`src/rtl/uart_pkg.sv`:
```
// Shared UART framing definitions: transmitter state encoding, parity modes
// and the parity helper used by both directions of the link.
package uart_pkg;

  typedef enum logic [2:0] {
    ST_IDLE   = 3'd0,
    ST_START  = 3'd1,
    ST_DATA   = 3'd2,
    ST_PARITY = 3'd3,
    ST_STOP   = 3'd4
  } tx_state_e;

  localparam int PAR_NONE = 0;
  localparam int PAR_ODD  = 1;
  localparam int PAR_EVEN = 2;

  // Parity bit that makes data + parity carry an odd or even count of ones.
  function automatic logic parity_bit(input logic [7:0] data, input int mode);
    return (mode == PAR_ODD) ? ~(^data) : (^data);
  endfunction

endpackage

```
`src/rtl/uart_baud_gen.sv`:
```
// Bit-period timer: counts DIV clocks and emits a one-cycle bitTick on the last
// cycle of each period. restart realigns the period to a new frame.
module uart_baud_gen #(
  parameter int DIV = 1250
) (
  input  logic clk,
  input  logic rstN,
  input  logic restart,
  output logic bitTick
);

  localparam int CW = $clog2(DIV);

  logic [CW-1:0] cnt_q;

  always_ff @(posedge clk or negedge rstN) begin
    if (!rstN) begin
      cnt_q <= '0;
    end else if (restart || (cnt_q == CW'(DIV - 1))) begin
      cnt_q <= '0;
    end else begin
      cnt_q <= cnt_q + CW'(1);
    end
  end

  assign bitTick = (cnt_q == CW'(DIV - 1));

endmodule

```
`src/rtl/uart8_tx.sv`:
```
// 8-bit UART transmitter: start bit, 8 data bits LSB first, optional parity,
// then 1 or 2 stop bits, each held for CLOCK_RATE / BAUD_RATE clocks.
module uart8_tx
  import uart_pkg::*;
#(
  parameter int CLOCK_RATE = 12000000,
  parameter int BAUD_RATE  = 9600,
  parameter int PARITY     = 0,
  parameter int STOP_BITS  = 1
) (
  input  logic       clk,
  input  logic       rstN,
  input  logic       txEn,
  input  logic       txStart,
  input  logic [7:0] txIn,
  output logic       txOut,
  output logic       txBusy,
  output logic       txDone
);

  localparam int DIV = CLOCK_RATE / BAUD_RATE;

  if (DIV < 2) begin : g_bad_div
    $error("uart8_tx: CLOCK_RATE / BAUD_RATE must be at least 2");
  end
  if ((STOP_BITS != 1) && (STOP_BITS != 2)) begin : g_bad_stop
    $error("uart8_tx: STOP_BITS must be 1 or 2");
  end
  if ((PARITY < 0) || (PARITY > 2)) begin : g_bad_parity
    $error("uart8_tx: PARITY must be 0, 1 or 2");
  end

  tx_state_e  state_q;
  logic [7:0] shift_q;
  logic [2:0] bitIdx_q;
  logic       stopCnt_q;
  logic       parBit_q;
  logic       txOut_q;
  logic       txBusy_q;
  logic       txDone_q;

  logic accept;
  logic bitTick;

  assign accept = (state_q == ST_IDLE) && txEn && txStart;

  uart_baud_gen #(
    .DIV(DIV)
  ) u_baud (
    .clk    (clk),
    .rstN   (rstN),
    .restart(accept),
    .bitTick(bitTick)
  );

  always_ff @(posedge clk or negedge rstN) begin
    if (!rstN) begin
      state_q   <= ST_IDLE;
      shift_q   <= '0;
      bitIdx_q  <= '0;
      stopCnt_q <= 1'b0;
      parBit_q  <= 1'b0;
      txOut_q   <= 1'b1;
      txBusy_q  <= 1'b0;
      txDone_q  <= 1'b0;
    end else begin
      txDone_q <= 1'b0;
      case (state_q)
        ST_IDLE: begin
          if (accept) begin
            shift_q  <= txIn;
            parBit_q <= parity_bit(txIn, PARITY);
            bitIdx_q <= '0;
            txOut_q  <= 1'b0;
            txBusy_q <= 1'b1;
            state_q  <= ST_START;
          end
        end
        ST_START: begin
          if (bitTick) begin
            txOut_q <= shift_q[0];
            state_q <= ST_DATA;
          end
        end
        ST_DATA: begin
          // shift_q[0] is on the line; shift_q[1] becomes the next bit.
          if (bitTick) begin
            shift_q  <= shift_q >> 1;
            bitIdx_q <= bitIdx_q + 3'd1;
            if (bitIdx_q == 3'd7) begin
              if (PARITY != PAR_NONE) begin
                txOut_q <= parBit_q;
                state_q <= ST_PARITY;
              end else begin
                txOut_q   <= 1'b1;
                stopCnt_q <= 1'b0;
                state_q   <= ST_STOP;
              end
            end else begin
              txOut_q <= shift_q[1];
            end
          end
        end
        ST_PARITY: begin
          if (bitTick) begin
            txOut_q   <= 1'b1;
            stopCnt_q <= 1'b0;
            state_q   <= ST_STOP;
          end
        end
        ST_STOP: begin
          if (bitTick) begin
            if (stopCnt_q == 1'(STOP_BITS - 1)) begin
              txBusy_q <= 1'b0;
              txDone_q <= 1'b1;
              state_q  <= ST_IDLE;
            end else begin
              stopCnt_q <= stopCnt_q + 1'b1;
            end
          end
        end
        default: begin
          txOut_q  <= 1'b1;
          txBusy_q <= 1'b0;
          state_q  <= ST_IDLE;
        end
      endcase
    end
  end

  assign txOut  = txOut_q;
  assign txBusy = txBusy_q;
  assign txDone = txDone_q;

endmodule

```
`config.mk`:
```
export PLATFORM = ihp-sg13g2
export DESIGN_NAME = uart8_tx
export DESIGN_NICKNAME = d
export VERILOG_FILES = /design/src/rtl/uart_pkg.sv /design/src/rtl/uart_baud_gen.sv /design/src/rtl/uart8_tx.sv
export SDC_FILE = /design/constraint.sdc
export NUM_CORES = 1
export LEC_CHECK = 0
export BUFFER_PORTS_ARGS = -buffer_cell sg13g2_buf_4
export CAP_MARGIN = 20
export CORE_MARGIN = 18
export CORE_UTILIZATION = 35
export DETAILED_ROUTE_END_ITERATION = 6
export PLACE_DENSITY = 0.52
export REMOVE_ABC_BUFFERS = 1
export SLEW_MARGIN = 20
export SYNTH_ARGS = -nofsm -noshare
export SYNTH_HDL_FRONTEND = slang
export SYNTH_HIERARCHICAL = 1
export SYNTH_SLANG_ARGS = --single-unit
```
`constraint.sdc`:
```
create_clock -name clk -period 1.3 [get_ports clk]
set_input_delay 0.195 -clock clk [delete_from_list [all_inputs] [get_ports clk]]
set_output_delay 0.195 -clock clk [all_outputs]
set_load 0.1 [all_outputs]
```
==> results of run 1 <==
[cell families after synthesis]
kind of cell              count (synthesis)  share of synthesized area, %
AOI/OAI and AO/OA                        29                          11.1
xor gates and xnor gates                  4                          2.12
buffers and inverters                    14                          5.04
DFF                                      28                          50.1
muxes                                    15                          9.94
and+or+nand+nor                          61                          21.7
[layer usage]
layer   routed length (um)  part of all wire (%)  track usage (%)
Metal5                   0                     0                0
Metal4                  42                  0.92                0
Metal3                1860                    41             6.31
Metal2                2650                    58             12.0
[timing repair]
action / CTS / global route
endpoints found under the hold margin: 0 / 0
endpoints found under the setup margin: 0 / 10
setup buffers: 0 / 1
resized for setup: 0 / 5
[per-stage QoR]
step / area [sq um] / utilization, % / setup TNS [ps] / power, mW
2_1_floorplan: 2640 / - / -453 / 1.98
3_3_place_gp: 3010 / 39.5 / 0 / 2.16
3_5_place_dp: 3010 / 39.5 / 0 / 2.17
4_1_cts: 3090 / 40.4 / 0 / 2.48
5_1_grt: 3120 / 40.9 / 0 / 2.61
6_report: 3120 / 40.9 / 0 / 2.48
[worst register-to-register path, stage by stage (launching register included)]
cell	delay [ps]
dfrbpq_2	210
nand3_1	120
nor4_2	170
buf_2	130
nand2_1	70
a21oi_2	100
buf_8	110
mux2_1	160
[worst paths after layout]
kind                                      startpoint                   endpoint  cells after the start  slack [ps]
setup / recovery           u_baud/cnt_q[7]$_DFF_PN0_     shift_q[1]$_DFFE_PN0P_                      7         110
hold / removal                                  rstN    bitIdx_q[0]$_DFFE_PN0P_                      1         210
setup reg to reg           u_baud/cnt_q[7]$_DFF_PN0_     shift_q[1]$_DFFE_PN0P_                      7         110
hold reg to reg                   txBusy$_DFFE_PN0P_         txBusy$_DFFE_PN0P_                      2         310
max in group asynchronous                       rstN  u_baud/cnt_q[7]$_DFF_PN0_                      2         790
min in group clk                             txIn[7]     shift_q[7]$_DFFE_PN0P_                      3         210
[registers in the layout, indices dropped and copies added (netlist names)]
signal        cells
txDone            1
shift_q           8
state_q           3
txBusy            1
txOut             1
bitIdx_q          3
u_baud/cnt_q     11
[power breakdown]
group	switching [mW]	internal [mW]
sequential	0.106	1.51
clock	0.177	0.142
combinational	0.291	0.260
[placed cells by master, fill, tap and decap left out, types with 2 or more instances in the layout]
cell type | Yosys | layout
a21oi_1 | 7 | 7
a221oi_1 | 5 | 5
a22oi_1 | 2 | 2
and4_1 | 3 | 3
buf_1 | 2 | 19
buf_2 | 1 | 2
buf_4 | 2 | 19
dfrbpq_1 | 28 | 26
dfrbpq_2 | 0 | 2
inv_1 | 7 | 6
mux2_1 | 15 | 15
nand2_1 | 7 | 7
nand2b_1 | 3 | 3
nand3_1 | 5 | 5
nand3b_1 | 3 | 3
nand4_1 | 3 | 3
nor2_1 | 15 | 15
nor3_1 | 4 | 4
nor4_1 | 6 | 4
nor4_2 | 1 | 3
o21ai_1 | 13 | 13
or2_1 | 3 | 3
or3_1 | 2 | 2
or4_1 | 2 | 2
xnor2_1 | 2 | 2
xor2_1 | 2 | 2
[cell type report]
cell class / count / area (sq um)
Sequential cell: 28 / 1380
Fill cell: 490 / 4520
Clock buffer: 5 / 72.6
Timing Repair Buffer: 36 / 383
Inverter: 7 / 39.9
Multi-Input combinational cell: 109 / 1250
==> impl_metrics.py, run 1 <==
metrics = {
    "outcome": {
        "outcome": "complete, no violations",
    },
    "yosys": {
        "seq_area_frac_synth_pct": 50.1,
        "ys.flop_type": "dfrbpq_1",
        "yosys.area.top_type": "dfrbpq_1",
        "ys_seq_elements": 28,
        "synth_cells": 151,
        "synth_area_per_cell_sq_um": 18.1,
        "synthTopCellsByCount": "dfrbpq_1, mux2_1, nor2_1, o21ai_1",
        "synth_top_area_share_pct": 50.1,
        "yosys.cell_count.top_type": "dfrbpq_1",
        "ys_top_cells_by_area": "dfrbpq_1, mux2_1, o21ai_1",
        "ys_warn_count": 4,
        "synth_cell_type_count": 32,
        "syn_area_sq_um": 2740,
    },
    "placed_design": {
        "place_ws_ps": 25.5,
        "dp_cells": 179,
        "port_buffers": 14,
        "dp_hpwl_mm": 3.44,
        "gp_congestion": 0.486,
    },
    "routing": {
        "num_vias": 1202,
        "vias_per_cell": 6.50,
        "drc": 0,
        "wl_per_cell_um": 24.6,
        "drt_iter0_markers": 82,
        "postRouteAntennaNets": 0,
        "drt-pass1-iter-count": 4,
        "wl_mm": 4.55,
    },
    "finish": {
        "diodes": 0,
        "drive_gt1_share_pct": 16.8,
        "layoutNonFillerInstCount": 185,
        "nets": 199,
        "syn2layout_area_growth_pct": 14.0,
    },
    "critical_path": {
        "path_buf_inv": 2,
        "end_kind": "flop",
        "cp_top_family": "simple AND/OR/NAND/NOR gates",
        "cp_slowest_stage_delay_ps": 210,
        "worstPathRequired_ps": 1380,
        "crit_fanout": 7,
        "arrival_ps": 1270,
        "slowest_stage": "dfrbpq_2",
        "worstSetupStartpointType": "flop",
        "path_class": "flop to flop",
        "crit_chain": "nand3_1, nor4_2, buf_2, nand2_1, a21oi_2, buf_8, mux2_1",
    },
    "clock_network": {
        "clock-sinks": 28,
        "clock_latency_ps": 200,
        "clk_pin_slew_worst_paths_ps": 50,
        "cts_buffers": 5,
        "cts_hold_buffers": 0,
        "clock-root-buffer": "buf_4",
        "cts_max_level": 2,
        "cts_buffer_depth": 2,
        "cts_tree": "built",
    },
    "timing": {
        "fin_hold_ws_ps": 206,
        "max_slew_margin_pct": 89.1,
        "hold_viol_final": 0,
        "drv_slew": 0,
        "clock-skew-final_ps": 2.29,
        "tightest_slew_ps": 272,
        "period_share_pct": 91.4,
        "rsz0062_at_grt": "false",
        "drv_fanout": 0,
        "setup_viol": 0,
        "fmax_mhz": 842,
        "post-route-min-period_ps": 1190,
        "setup_ws_ps": 112,
    },
    "global_route": {
        "antenna_found_initial": 0,
        "track_usage_pct": 4.40,
        "grt_first_pass_wirelength_mm": 7.70,
        "overflow": 0,
        "grt_pass1_vias": 1241,
        "grt_max_degree": 9,
    },
    "floorplanning": {
        "die_y_um": 124,
        "die_x_um": 124,
        "rows": 23,
        "die_area_sq_um": 15500,
        "core_sq_um": 7640,
        "ios": 15,
        "num_tap_cells": 0,
        "initial_core_util_pct": 35.9,
    },
    "flow_run": {
        "maxCapViolations": 0,
    },
    "pwr": {
        "leakage_nw": 294,
        "ir_drop_mv": 6.98,
        "power.density_nw_per_um2": 796,
    },
    "worst_hold_path": {
        "hp-class": "input port to async pin",
    },
}
Note: power is estimated with default switching activity, not from simulation.
==> run 2, diff against run 1 <==
--- a/config.mk
+++ b/config.mk
@@ -8,9 +8,9 @@
 export BUFFER_PORTS_ARGS = -buffer_cell sg13g2_buf_4
 export CAP_MARGIN = 20
 export CORE_MARGIN = 18
-export CORE_UTILIZATION = 35
+export CORE_UTILIZATION = 40
 export DETAILED_ROUTE_END_ITERATION = 6
-export PLACE_DENSITY = 0.52
+export PLACE_DENSITY = 0.59
 export REMOVE_ABC_BUFFERS = 1
 export SLEW_MARGIN = 20
 export SYNTH_ARGS = -nofsm -noshare
==> run 2 against run 1 <==
  * Sequential power about the same
  * Hold slack improved by 0.63 ps
  * Flip-flop and latch count unchanged
  * Register-to-register slack got worse by 20 ps
  * Via count increased by 3.2%
  * Combinational power increased by 3.6%
  * Utilization increased by 7.4 points
  * Die area decreased by 9.0%
  * Critical path depth decreased by 1
  * Power about the same
  * Critical path type unchanged
  * Largest power group unchanged
  * Highest routed layer unchanged
==> impl_metrics.py, run 2 (synthesized netlist as in run 1, its figures left out) <==
metrics = {
    "timing": {
        "drv_fanout": 0,
        "tightest_slew_ps": 259,
        "clock-skew-final_ps": 3.52,
        "drv_slew": 0,
        "period_share_pct": 93.0,
        "post-route-min-period_ps": 1210,
        "setup_ws_ps": 91.1,
        "hold_viol_final": 0,
        "fmax_mhz": 827,
        "setup_viol": 0,
        "max_slew_margin_pct": 89.7,
        "setup_tns_ps": 0,
    },
    "critical_path": {
        "end_kind": "flop",
        "ff2ff_setup_slack_ps": 90,
        "crit_chain": "or4_1, nor4_2, nand2_1, a21oi_2, buf_8, mux2_1",
        "path_class": "flop to flop",
        "slowest_stage": "or4_1",
        "cp_slowest_stage_delay_ps": 220,
        "crit_fanout": 8,
        "worstSetupStartpointType": "flop",
        "worstPathRequired_ps": 1380,
        "arrival_ps": 1290,
    },
    "clock_network": {
        "cts_max_level": 2,
        "cts_buffers": 5,
        "clock-root-buffer": "buf_4",
        "cts_buffer_depth": 2,
        "clock_latency_ps": 200,
        "cts_tree": "built",
        "clk_pin_slew_worst_paths_ps": 50,
        "clock-sinks": 28,
    },
    "routing": {
        "route.metal3.wl_mm": 2.14,
        "postRouteAntennaNets": 0,
        "num_vias": 1240,
        "top_layer": "Metal4",
        "drc": 0,
        "wl_mm": 4.59,
        "wl_metal2_mm": 2.31,
        "metal4WireLength_um": 137,
        "vias_per_cell": 6.53,
        "drt_iter0_markers": 58,
        "wl_per_cell_um": 24.2,
        "drt-pass1-iter-count": 4,
    },
    "finish": {
        "top_register": "u_baud/cnt_q",
        "fillers": 378,
        "largest_reg_flops": 11,
        "nets": 204,
        "final_cell_mix": "dfrbpq_1, buf_1, buf_4",
        "final_common_cell": "dfrbpq_1",
        "drive_gt1_share_pct": 13.7,
        "diodes": 0,
        "layoutNonFillerInstCount": 190,
        "top_regs": "u_baud/cnt_q x11, shift_q x8",
        "syn2layout_area_growth_pct": 14.8,
    },
    "floorplanning": {
        "die_x_um": 119,
        "die_area_sq_um": 14100,
        "initial_core_util_pct": 42.0,
        "core_sq_um": 6520,
        "die_y_um": 119,
        "rows": 21,
        "ios": 15,
        "num_tap_cells": 0,
    },
    "global_route": {
        "grt_pass1_vias": 1265,
        "track_usage_pct": 4.78,
        "grt_first_pass_wirelength_mm": 7.55,
        "overflow": 0,
        "grt_max_degree": 9,
        "antenna_found_initial": 0,
    },
    "placed_design": {
        "place_ws_ps": 36.6,
        "dp_cells": 185,
        "dp_hpwl_mm": 3.59,
        "gp_congestion": 0.484,
        "port_buffers": 14,
    },
    "pwr": {
        "leakage_nw": 228,
        "power.density_nw_per_um2": 791,
        "ir_drop_mv": 6.52,
    },
    "outcome": {
        "outcome": "complete, no violations",
    },
    "worst_hold_path": {
        "hp-class": "input port to async pin",
    },
    "flow_run": {
        "maxCapViolations": 0,
    },
}
[run 2: changes by cell type in the layout (fill, tap and decap cells not counted)]
cell      before  now
buf_1         19   25
buf_2          2    0
dfrbpq_1      26   28
dfrbpq_2       2    0
buf_4         19   20
inv_1          6    7
inv_2          1    0
nor4_1         4    5
nor4_2         3    2
[run 2: layout make-up]
type | instances | area (sq um) | share of cell area, %
flip-flops and latches | 28 | 1370 | 43.6
multi-input cells | 109 | 1240 | 39.4
repair buffers | 41 | 423 | 13.4
clock buffers | 5 | 72.6 | 2.31
inverters | 7 | 38.1 | 1.21
[run 2: path summary, 6_finish.rpt]
path                                      startpoint                        end  depth (start not counted)
max                        u_baud/cnt_q[2]$_DFF_PN0_     shift_q[6]$_DFFE_PN0P_                          6
min                                             rstN     state_q[2]$_DFFE_PN0P_                          1
max reg2reg                u_baud/cnt_q[2]$_DFF_PN0_     shift_q[6]$_DFFE_PN0P_                          6
min reg2reg                        txOut$_DFFE_PN1P_          txOut$_DFFE_PN1P_                          1
max in group asynchronous                       rstN  u_baud/cnt_q[4]$_DFF_PN0_                          2
min in group clk                             txIn[7]     shift_q[7]$_DFFE_PN0P_                          3
[run 2: power by group]
group	internal, mW	switching (mW)	total [mW]
combinational	0.268	0.303	0.571
clock	0.143	0.179	0.322
sequential	1.50	0.0896	1.59
total	1.91	0.572	2.49
[run 2: stage by stage]
stage                     utilization [%]  area [sq um]  power [mW]  hold slack [ps]
after floorplan                         -          2640        1.98              278
after global placement               47.0          3060        2.16              300
after detailed placement             47.0          3060        2.18              312
after CTS                            48.1          3130        2.50              206
after global routing                 48.3          3140        2.61              198
final                                48.3          3140        2.49              206
[run 2: what timing repair did]
action,CTS,global route
endpoints found under the setup margin,0,12
setup buffers,0,0
gates resized for setup,0,1
hold buffers,0,0
[run 2: per-layer routing]
layer   vias to the layer above  GRT usage (%)
Metal4                        0              0
Metal5                        -              0
Metal1                      649              -
Metal2                      559           11.5
Metal3                       32           8.01
[run 2: worst max-delay path: cells and delay by family (launching register included)]
family | cells | cell delay (ps)
mux | 1 | 150
flops | 1 | 180
compound gates | 1 | 120
simple gates | 3 | 520
buf+inv | 1 | 120
